`src/rtl/game_round_controller.sv`:
```
// Round sequencer for the binary-counting game: draws LFSR targets, times rounds,
// scores switch guesses and selects what the seven-segment display shows.
module game_round_controller #(
    parameter int TICK_DIV    = 1000,
    parameter int ROUND_TICKS = 10,
    parameter int SHOW_TICKS  = 3,
    parameter int MAX_ROUNDS  = 10
) (
    input  logic       clk,
    input  logic       rst,
    input  logic       start,
    input  logic       submit,
    input  logic [7:0] guess,
    output logic [7:0] disp_value,
    output logic       disp_blank,
    output logic       round_active,
    output logic       correct,
    output logic       game_over,
    output logic [7:0] score
);

    localparam int TCW = $clog2(TICK_DIV);
    localparam logic [TCW-1:0] TICK_LAST = TCW'(TICK_DIV - 1);

    typedef enum logic [2:0] {
        ST_IDLE   = 3'd0,
        ST_NEW    = 3'd1,
        ST_PLAY   = 3'd2,
        ST_RESULT = 3'd3,
        ST_OVER   = 3'd4
    } state_t;

    function automatic logic [7:0] lfsr_next(input logic [7:0] v);
        return {v[6:0], v[7] ^ v[5] ^ v[4] ^ v[3]};
    endfunction

    state_t         state_r, state_s;
    logic [7:0]     lfsr_r;
    logic [7:0]     target_r, target_s;
    logic [7:0]     time_left_r, time_left_s;
    logic [7:0]     rounds_r, rounds_s;
    logic [7:0]     score_r, score_s;
    logic           hit_r, hit_s;
    logic [7:0]     show_r, show_s;
    logic [TCW-1:0] tcnt_r, tcnt_s;
    logic           tick_s;
    logic           correct_s;
    logic [7:0]     disp_value_r, disp_value_s;
    logic           disp_blank_r, disp_blank_s;
    logic           round_active_r, round_active_s;
    logic           correct_r;
    logic           game_over_r, game_over_s;

    // Next-state and datapath updates for the round sequencer
    always_comb begin
        state_s     = state_r;
        target_s    = target_r;
        time_left_s = time_left_r;
        rounds_s    = rounds_r;
        score_s     = score_r;
        hit_s       = hit_r;
        show_s      = show_r;
        correct_s   = 1'b0;
        tick_s      = ((state_r == ST_PLAY) || (state_r == ST_RESULT)) && (tcnt_r == TICK_LAST);
        if ((state_r == ST_PLAY) || (state_r == ST_RESULT)) begin
            tcnt_s = tick_s ? {TCW{1'b0}} : tcnt_r + TCW'(1);
        end else begin
            tcnt_s = tcnt_r;
        end

        case (state_r)
            ST_IDLE: begin
                if (start) begin
                    state_s = ST_NEW;
                end else begin
                    state_s = ST_IDLE;
                end
            end
            ST_NEW: begin
                target_s    = lfsr_r;
                time_left_s = 8'(ROUND_TICKS);
                rounds_s    = rounds_r + 8'd1;
                tcnt_s      = {TCW{1'b0}};
                state_s     = ST_PLAY;
            end
            ST_PLAY: begin
                // A submit takes priority over a tick that would expire the round
                if (submit) begin
                    if (guess == target_r) begin
                        score_s   = (score_r == 8'd255) ? 8'd255 : score_r + 8'd1;
                        hit_s     = 1'b1;
                        correct_s = 1'b1;
                    end else begin
                        hit_s = 1'b0;
                    end
                    tcnt_s  = {TCW{1'b0}};
                    show_s  = 8'd0;
                    state_s = ST_RESULT;
                end else if (tick_s) begin
                    time_left_s = time_left_r - 8'd1;
                    if (time_left_r == 8'd1) begin
                        hit_s   = 1'b0;
                        tcnt_s  = {TCW{1'b0}};
                        show_s  = 8'd0;
                        state_s = ST_RESULT;
                    end else begin
                        state_s = ST_PLAY;
                    end
                end else begin
                    state_s = ST_PLAY;
                end
            end
            ST_RESULT: begin
                if (tick_s) begin
                    if (show_r == 8'(SHOW_TICKS - 1)) begin
                        state_s = (rounds_r == 8'(MAX_ROUNDS)) ? ST_OVER : ST_NEW;
                    end else begin
                        show_s = show_r + 8'd1;
                    end
                end else begin
                    state_s = ST_RESULT;
                end
            end
            ST_OVER: begin
                if (start) begin
                    score_s  = 8'd0;
                    rounds_s = 8'd0;
                    state_s  = ST_NEW;
                end else begin
                    state_s = ST_OVER;
                end
            end
            default: begin
                state_s = ST_IDLE;
            end
        endcase
    end

    // Output decode from next-state values so every output comes straight from a flop
    always_comb begin
        round_active_s = (state_s == ST_PLAY);
        game_over_s    = (state_s == ST_OVER);
        if (state_s == ST_PLAY) begin
            disp_value_s = target_s;
        end else begin
            disp_value_s = score_s;
        end
        // A miss blinks the score: dark on every odd-numbered show tick
        if ((state_s == ST_RESULT) && !hit_s) begin
            disp_blank_s = show_s[0];
        end else begin
            disp_blank_s = 1'b0;
        end
    end

    // State, datapath and output registers with synchronous reset
    always_ff @(posedge clk) begin
        if (rst) begin
            state_r        <= ST_IDLE;
            lfsr_r         <= 8'h01;
            target_r       <= 8'd0;
            time_left_r    <= 8'd0;
            rounds_r       <= 8'd0;
            score_r        <= 8'd0;
            hit_r          <= 1'b0;
            show_r         <= 8'd0;
            tcnt_r         <= {TCW{1'b0}};
            disp_value_r   <= 8'd0;
            disp_blank_r   <= 1'b0;
            round_active_r <= 1'b0;
            correct_r      <= 1'b0;
            game_over_r    <= 1'b0;
        end else begin
            state_r        <= state_s;
            lfsr_r         <= lfsr_next(lfsr_r);
            target_r       <= target_s;
            time_left_r    <= time_left_s;
            rounds_r       <= rounds_s;
            score_r        <= score_s;
            hit_r          <= hit_s;
            show_r         <= show_s;
            tcnt_r         <= tcnt_s;
            disp_value_r   <= disp_value_s;
            disp_blank_r   <= disp_blank_s;
            round_active_r <= round_active_s;
            correct_r      <= correct_s;
            game_over_r    <= game_over_s;
        end
    end

    assign disp_value   = disp_value_r;
    assign disp_blank   = disp_blank_r;
    assign round_active = round_active_r;
    assign correct      = correct_r;
    assign game_over    = game_over_r;
    assign score        = score_r;

endmodule

```
`config.mk`:
```
export PLATFORM = asap7
export DESIGN_NAME = game_round_controller
export DESIGN_NICKNAME = d
export VERILOG_FILES = /design/src/rtl/game_round_controller.sv
export SDC_FILE = /design/constraint.sdc
export NUM_CORES = 1
export LEC_CHECK = 0
export BUFFER_PORTS_ARGS = -buffer_cell BUFx2_ASAP7_75t_R
export CAP_MARGIN = 20
export CORE_MARGIN = 0.75
export CORE_UTILIZATION = 57
export CORNER = WC
export DETAILED_ROUTE_END_ITERATION = 6
export GPL_ROUTABILITY_DRIVEN = 1
export PLACE_DENSITY = 0.82
export SYNTH_ARGS = -nofsm -noshare
export SYNTH_HDL_FRONTEND = slang
export SYNTH_SLANG_ARGS = --single-unit
export TNS_END_PERCENT = 20
```
`constraint.sdc`:
```
# times in ps, capacitances in fF
create_clock -name clk -period 910 [get_ports clk]
set_input_delay 136.5 -clock clk [delete_from_list [all_inputs] [get_ports clk]]
set_output_delay 136.5 -clock clk [all_outputs]
set_load 5 [all_outputs]
```
# Yosys cells after proc, flatten, opt, wreduce, memory -nomap -nowiden
# Cells that the tools add are included.
# word_totals
ff_bits	74
in_bits	12
elab_cells	97
output_inout_bits	20
# op_classes
add_sub_neg	5
n_bitwise	6
n_reduce_logical	13
mux	38
eq_ne	20
# ops
operator	n
2-to-1 mux 8 bit	14
case mux 8 bit (2 select lines)	4
2-to-1 mux 10 bit	5
adder 8 x 1 -> 8 bit (second input constant)	3
case mux 10 bit (2 select lines)	1
2-to-1 mux 3 bit	6
case mux 3 bit (5 select lines)	1
equality test 3 x 2 -> 1 bit (second input constant)	4
adder 10 x 1 -> 10 bit (second input constant)	1
equality test 10 bit (second input constant)	1
!= test 2 bit (second input constant)	5
equality test 8 x 1 -> 1 bit (second input constant)	1
equality test 8 x 2 -> 1 bit (second input constant)	1
equality test 8 x 4 -> 1 bit (second input constant)	1
equality test 8 bit	1
equality test 8 bit (second input constant)	1
subtractor 8 x 1 -> 8 bit (second input constant)	1
2-to-1 mux 1 bit	7
equality test 3 bit (second input constant)	2
nonzero test 2 bit	3
AND reduction 5 bit	1
equality test 3 x 1 -> 1 bit (second input constant)	1
logical NOT 3 bit	1
!= test 3 x 2 -> 1 bit (second input constant)	1
other kinds (10)	15

# Longest topological paths before layout
# Gate-level depths: netlist of the first run.
# logic_depth
word_depth	10
depth_mapped	9
ltp_nobuf	6

# Worst setup path after synthesis of the first run
# No wires, ideal clock.
# synth_timing
path_kind	register -> register
start	reg tcnt_r[5]
end	reg disp_value_r[1] (netlist: disp_value[1])
setup_slack_ps	409.1
required_ps	900.8
n_path_buf	2
stages_incl_launch_ff	9
synth_period_minus_slack_ps	500.9
setup_ps	9.2
t_arrival_ps	491.7
path_cell_list	DFFHQNx1 > OR4x1 > OR3x1 > OR5x1 > BUFx6f > AND3x2 > BUFx12f > OA211x2 > OA21x2
# synth_via
elab_chain_cells	7
elab_cells_between_ends	8
classes_between	eq/ne (2); mux (5); reduce/logical (1)
# synth_lines
item	line	source
from (decl)	45	logic [TCW-1:0] tcnt_r, tcnt_s;
from (signal assigned)	167	tcnt_r <= {TCW{1'b0}};
from (signal assigned)	182	tcnt_r <= tcnt_s;
equality test 10 bit *	64	tick_s = ((state_r == ST_PLAY) || (state_r == ST_RESULT)) && (tcnt_r == TICK_LAST);
logical AND 1 bit *	64	
2-to-1 mux 3 bit	99	end else if (tick_s) begin
2-to-1 mux 3 bit	88	if (submit) begin
case mux 3 bit (5 select lines) *	71	case (state_r)
equality test 3 x 2 -> 1 bit *	143	if (state_s == ST_PLAY) begin
2-to-1 mux 8 bit *	143	
to (signal assigned)	183	disp_value_r <= disp_value_s;
to (decl)	48	logic [7:0] disp_value_r, disp_value_s;
# Every way passes the cells marked *; elsewhere a longest branch is shown, timed or not.
# A chain may end at the register's enable or synchronous reset.

# Worst setup path after layout of the first run
# Same ends and word-level chain as after synthesis.

==> metrics.md, run 1 <==
| Metric | Value |
|---|---|
| Outcome | completed |
| Drt wl/cell | around 1.7 µm |
| DP HPWL | ~660 µm |
| Peak supply drop | around 0.0008 V |
| Initial detailed-routing violation count | between 90 and 100 |
| Top FF cell, synth | DFFHQNx1 |
| Footprint of the multi-input gates | roughly 28 µm² |
| Worst endpoint required time | 1007 ps |
| Clk slew on worst S/H paths | ~60 ps |
| Overflow after GRT | 0 |
| DIE WIDTH | roughly 11 µm |
| Via density per instance | around 7 |
| # diodes | 0 |
| Largest net degree at the start of global routing | 25 |
| Area share of the largest cell type after synthesis | around two fifths |
| Synth cell types | 37 |
| Max Slew Vio Count | 0 |
| Drc violations | 0 |
| Setup_tns | 0 ps |
| Hold/Removal Path Class | register to register |
| H-tree levels | 3 |
| Hold Violations, Final | 0 |
| Ys Warns | 1 |
| Die height | 11.23 µm |
| Sink Count | 73 |
| Cts-stage hold buffer count | 0 |
| DRT Pass-1 Iters | 4 |
| Filler Cell Count | ~480 |
| Core footprint | between 90 and 100 µm² |
| Clock buffer depth | 2 |
| Area Growth Syn to Fin | 6.970% |
| I/O pin total | 32 |
| Storage cell area | roughly 21 µm² |
| Max_slew headroom | 35.77% |
| Post-route ant nets | 0 |
| Pwr dens | between 2000 and 3000 nW/µm² |
| PostCTS Resize Cnt | 0 |
| Pre-CTS setup slack | roughly 320 ps |
| CTS buffer count | 9 |
| Dominant cell type by area after synthesis | DFFHQNx1 |
| Final Instance Area | between 50 and 60 µm² |
| CP Max Fanout | 12 |
| Fmax achieved | 1813 MHz |
| Sequential-to-total area share from yosys stat | approximately two fifths |
| Aggregate global-route resource usage | a little under a tenth |
| Postcts setup bufs | 0 |
| Syn Nets | roughly 430 |
| Setup ws final | 358.6 ps |
| Commonest non-fill, non-tap cells in the layout | DFFHQNx1 (73), INVx1 (52), BUFx2 (41) |
| CTS tree | done |
| Initial Util | 58.76% |
| Root Buffer | BUFx2 |
| Total number of vias | about 3,600 |
| Leak | between 700 and 800 nW |
| Worst setup SP type | register |
| Max incr delay on CP | approximately 110 ps |
| Critical path cell sequence | OR4x1 > OR3x1 > OR5x1 > AND3x2 > OA211x2 > OA21x2 |
| Vias in the first global route | approximately 3,400 |
| Area after DPL | between 50 and 60 µm² |
| Cell row count | 35 |
| RSZ-0062 raised after global routing | false |
| Post-synthesis cell area | between 50 and 60 µm² |
| Post-route minimum period | around 550 ps |
| Final nets | 450 |
| Clock Latency Late Sink | between 90 and 100 ps |
| Crit Path Class | register to register |
| Final Cycle Share | 60.60% |
| Port-buffer cells | 31 |
| Top cells by area, synth | DFFHQNx1 (39%), NAND2x1 (5.7%), OR3x1 (5.0%) |
| Share of cells above drive strength 1 | a little under a third |
| Share of flip-flops with an asynchronous set or reset | 0% |
| Flops & latches, synth | 73 |
| Synthesized netlist cell count | 417 |
| Critical-path top delay cell | DFFHQNx1 |
| Maxcap violations | 0 |
| Total power | between 0.15 and 0.2 mW |
| First-pass GRT wire length | ~1500 µm |
| Arr. time, crit path | around 650 ps |
| Slew @ Worst Pin | roughly 210 ps |
| Die area | approximately 130 µm² |
| CP endpoint kind | register |
| Post-Route Skew | between 10 and 15 ps |
| Commonest non-fill, non-tap cell in the layout | DFFHQNx1 |
| # setup viols final | 0 |
| Syn Area/Cell | ~0.13 µm² |
| Gp weighted congestion | around 0.55 |
| DRT Wirelength | between 800 and 900 µm |
[state kept, by name, indices dropped and copies added (netlist names)]
name and flops:
time_left_r 8, score 8, tcnt_r 10, state_r 3, lfsr_r 8, rounds_r 8, disp_blank 1, disp_value 8
round_active 1, correct 1, show_r 8, hit_r 1, target_r 8
[cells in the mapped netlist (2+ instances only)]
cell type and number:
BUFx6f 2, OR5x1 8, AND3x2 2, AOI211x1 3
OR4x2 2, DFFHQNx1 73, AO21x1 11, AOI22x1 3
XNOR2x2 10, AND3x1 25, AO211x2 2, NOR2x1 22
BUFx2 17, AND2x2 24, OA33x2 2, AND4x1 12
XOR2x2 14, OR3x1 31, INVx1 52, AOI21x1 4
NAND2x1 35, OA211x2 7, OA31x2 2, OA21x2 11
NOR3x1 2, OR2x2 9, AND5x1 5, OAI21x1 7
OR4x1 11, AO32x1 2
[critical path, delay by kind of cell (launching register included)]
family             cells  cell delay [ps]
and+or+nand+nor        4              328
DFF                    1              113
AOI/OAI and AO/OA      2              107
[logic make-up after synthesis]
family	Yosys count	share of synthesized area, %
AOI/OAI and AO/OA	56	12.88
xor gates and xnor gates	24	7.131
buffers and inverters	74	7.807
DFF	73	39.44
and+or+nand+nor	190	32.74
[power by group]
part / internal (mW) / switching (mW) / total (mW)
Sequential: 0.0809 / 0.00326 / 0.0844
Clock: 0.0154 / 0.0264 / 0.0418
Combinational: 0.0148 / 0.0161 / 0.0313
Total: 0.111 / 0.0457 / 0.158
[final timing paths]
check             slack (ps)                  endpoint  cells after the start            startpoint
setup / recovery         359  disp_value[1]$_SDFF_PP0_                      6  tcnt_r[5]$_SDFF_PP0_
setup reg to reg         359  disp_value[1]$_SDFF_PP0_                      6  tcnt_r[5]$_SDFF_PP0_
hold / removal            78      lfsr_r[4]$_SDFF_PP0_                      1  lfsr_r[3]$_SDFF_PP0_
hold reg to reg           78      lfsr_r[4]$_SDFF_PP0_                      1  lfsr_r[3]$_SDFF_PP0_
[routing by layer]
metal,up-vias,wire length [µm],global-route usage [%]
M1,1458,-,-
M2,1908,364,21.91
M3,174,418,17.05
M4,41,70,2.069
M5,0,33,3.154
M6,0,0,0
M7,-,0,0
[stage by stage]
stage,utilization [%],hold slack [ps],instances
finish,62.86,78.44,512
CTS,62.86,79.32,512
global route,62.86,76.94,512
detailed placement,61.40,81.46,497
global placement,61.40,81.62,497
floorplan,-,77.17,417
[cell type report]
type / count / area share [%]
Multi-Input combinational cell: 270 / 49.32
Sequential cell: 73 / 36.87
Inverter: 53 / 4.040
Timing Repair Buffer: 31 / 3.914
Tap cell: 70 / 3.535
Clock buffer: 12 / 1.818
Clock inverter: 3 / 0.5051
Power figures use the tool's default switching activity.
==> run 2: changes to the inputs <==
==> constraint.sdc (replaced) <==
# times in ps, capacitances in fF
create_clock -name clk -period 520 [get_ports clk]
set_input_delay 78 -clock clk [delete_from_list [all_inputs] [get_ports clk]]
set_output_delay 78 -clock clk [all_outputs]
set_load 5 [all_outputs]
==> run 2 against run 1 <==
Sequential share of layout area down 1.9 points; design area up 5.6%; critical path depth unchanged; non-clock buffer count up 21; sequential power up 73%; critical endpoint unchanged; largest power group unchanged.
==> metrics.md, run 2 (synthesis gave the netlist of run 1 again) <==
| Metric | Value |
|---|---|
| Outcome | completed |
| Drt wl/cell | 1.773 µm |
| # setup viols final | 0 |
| Clock Latency Late Sink | roughly 100 ps |
| Area after DPL | slightly below 60 µm² |
| Area Growth Syn to Fin | 12.91% |
| Worst endpoint required time | between 600 and 700 ps |
| Share of cells above drive strength 1 | between 30% and 40% |
| Hold endpoint | state_r[2]$_SDFF_PP0_ |
| Hold Violations, Final | 0 |
| Crit Path Class | register to register |
| CP Max Fanout | 12 |
| M2 Routed Length | 372 µm |
| Post-route minimum period | 510.9 ps |
| H-tree levels | 3 |
| Sw Ratio | between 20 and 30% |
| Largest Register | tcnt_r |
| Via density per instance | about 7 |
| Clock buffer depth | 2 |
| Initial Util | 58.76% |
| Core footprint | between 90 and 100 µm² |
| First-pass GRT wire length | 1536 µm |
| Hold/Removal Path Class | input pin to register |
| Die area | 126.1 µm² |
| Clk slew on worst S/H paths | roughly 64 ps |
| Pwr dens | about 5500 nW/µm² |
| Cts-stage hold buffer count | 0 |
| DIE WIDTH | approximately 11 µm |
| Die height | roughly 11 µm |
| Arr. time, crit path | ~620 ps |
| Port-buffer cells | 31 |
| Dpl cells | ~520 |
| Cell row count | 35 |
| Worst Hold Launch | start |
| Commonest non-fill, non-tap cells in the layout | DFFHQNx1 (73), BUFx2 (61), INVx1 (52) |
| Number of flip-flops in the largest register | 10 |
| Sink Count | 73 |
| Sequential share of power | between 40% and 50% |
| Final nets | 471 |
| Aggregate global-route resource usage | approximately a tenth |
| Max_slew headroom | 38.61% |
| Final Cycle Share | roughly 98% |
| Overflow after GRT | 0 |
| Vias in the first global route | about 3,500 |
| WL M4 | between 70 and 80 µm |
| DRT Wirelength | 947 µm |
| Fmax achieved | between 1500 and 2000 MHz |
| Total power | approximately 0.33 mW |
| Total number of vias | 3,708 |
| Initial detailed-routing violation count | slightly above 80 |
| Cell count of the worst reg-to-reg path | 6 |
| CTS tree | done |
| Final Non-Filler Cells | 534 |
| Combinational share of power | between 10% and 20% |
| Root Buffer | BUFx2 |
| CTS buffer count | 9 |
| Post-route ant nets | 0 |
| Commonest non-fill, non-tap cell in the layout | DFFHQNx1 |
| Largest net degree at the start of global routing | 24 |
| Worst hold margin | ~15 ps |
| Maxcap violations | 0 |
| Peak supply drop | 0.003684 V |
| Clock power frac | about two fifths |
| Internal | 0.2461 mW |
| Final Instance Area | 60.94 µm² |
| Reg-to-reg endpoint | disp_value[1]$_SDFF_PP0_ |
| Worst setup SP type | register |
| Leak | 780.9 nW |
| Drc violations | 0 |
| DRT Pass-1 Iters | 4 |
| I/O pin total | 32 |
| Max Slew Vio Count | 0 |
| Post-Route Skew | around 10 ps |
| R2R Path Start | tcnt_r[5]$_SDFF_PP0_ |
| CP endpoint kind | register |
| DP HPWL | between 700 and 800 µm |
| Slew @ Worst Pin | slightly below 200 ps |
| Gp weighted congestion | 0.5666 |
| Setup_tns | 0 ps |
| R2r setup slk | between 9 and 10 ps |
| # diodes | 0 |
| Routed wl M3 | roughly 470 µm |
| WHS Path Cells | 3 |
| Psw | approximately 0.087 mW |
==> run 2: routing by layer <==
metal  GRT usage (%)  share of wire, %
M2             21.64                39
M3             19.09                49
M4             2.424               7.9
M5             3.121               3.4
M6                 0                 0
M7                 0                 0
==> run 2: what timing repair did <==
item	CTS	global route
setup buffers	0	2
setup endpoints to repair	0	3
resized for setup	0	1
==> run 2: final cells by class <==
| type | count | area, µm² |
|---|---|---|
| Fill cell | 476 | 30.91 |
| Clock buffer | 13 | 2.406 |
| Clock inverter | 3 | 0.5103 |
| Inverter | 53 | 2.333 |
| Timing Repair Buffer | 52 | 3.791 |
| Tap cell | 70 | 2.041 |
| Multi-Input combinational cell | 270 | 28.58 |
| Sequential cell | 73 | 21.29 |
==> run 2: power groups by stage <==
stage                     clock network, mW  registers [mW]  logic, mW
final                                 0.129           0.146     0.0578
after global routing                  0.134           0.147     0.0605
after CTS                             0.130           0.146     0.0573
after detailed placement                  0           0.152     0.0571
after global placement                    0           0.152     0.0563
after floorplan                           0           0.151     0.0515
==> run 2: metrics by stage <==
step           utilization (%)  setup WS, ps
6_report                 66.35         9.108
5_1_grt                  66.35        -1.230
4_1_cts                  66.08         1.867
3_5_place_dp             62.90         13.20
3_3_place_gp             62.90         20.44
2_1_floorplan                -         19.14
==> run 2: worst max-delay path by stage <==
stage / startpoint / end
2_1_floorplan: tcnt_r[5]$_SDFF_PP0_ / disp_value[1]$_SDFF_PP0_
3_3_place_gp: tcnt_r[6]$_SDFF_PP0_ / disp_value[1]$_SDFF_PP0_
3_5_place_dp: tcnt_r[5]$_SDFF_PP0_ / disp_value[1]$_SDFF_PP0_
4_1_cts: tcnt_r[5]$_SDFF_PP0_ / disp_value[1]$_SDFF_PP0_
5_1_grt: tcnt_r[5]$_SDFF_PP0_ / disp_value[2]$_SDFF_PP0_
6_report: tcnt_r[5]$_SDFF_PP0_ / disp_value[1]$_SDFF_PP0_
==> run 2: worst max-delay path, cell delays in order (launching register included) <==
cell and delay [ps]:
DFFHQNx1 96, OR4x1 72, OR3x1 69, OR5x1 108, AND3x4 70, OA211x2 61
OA21x2 37
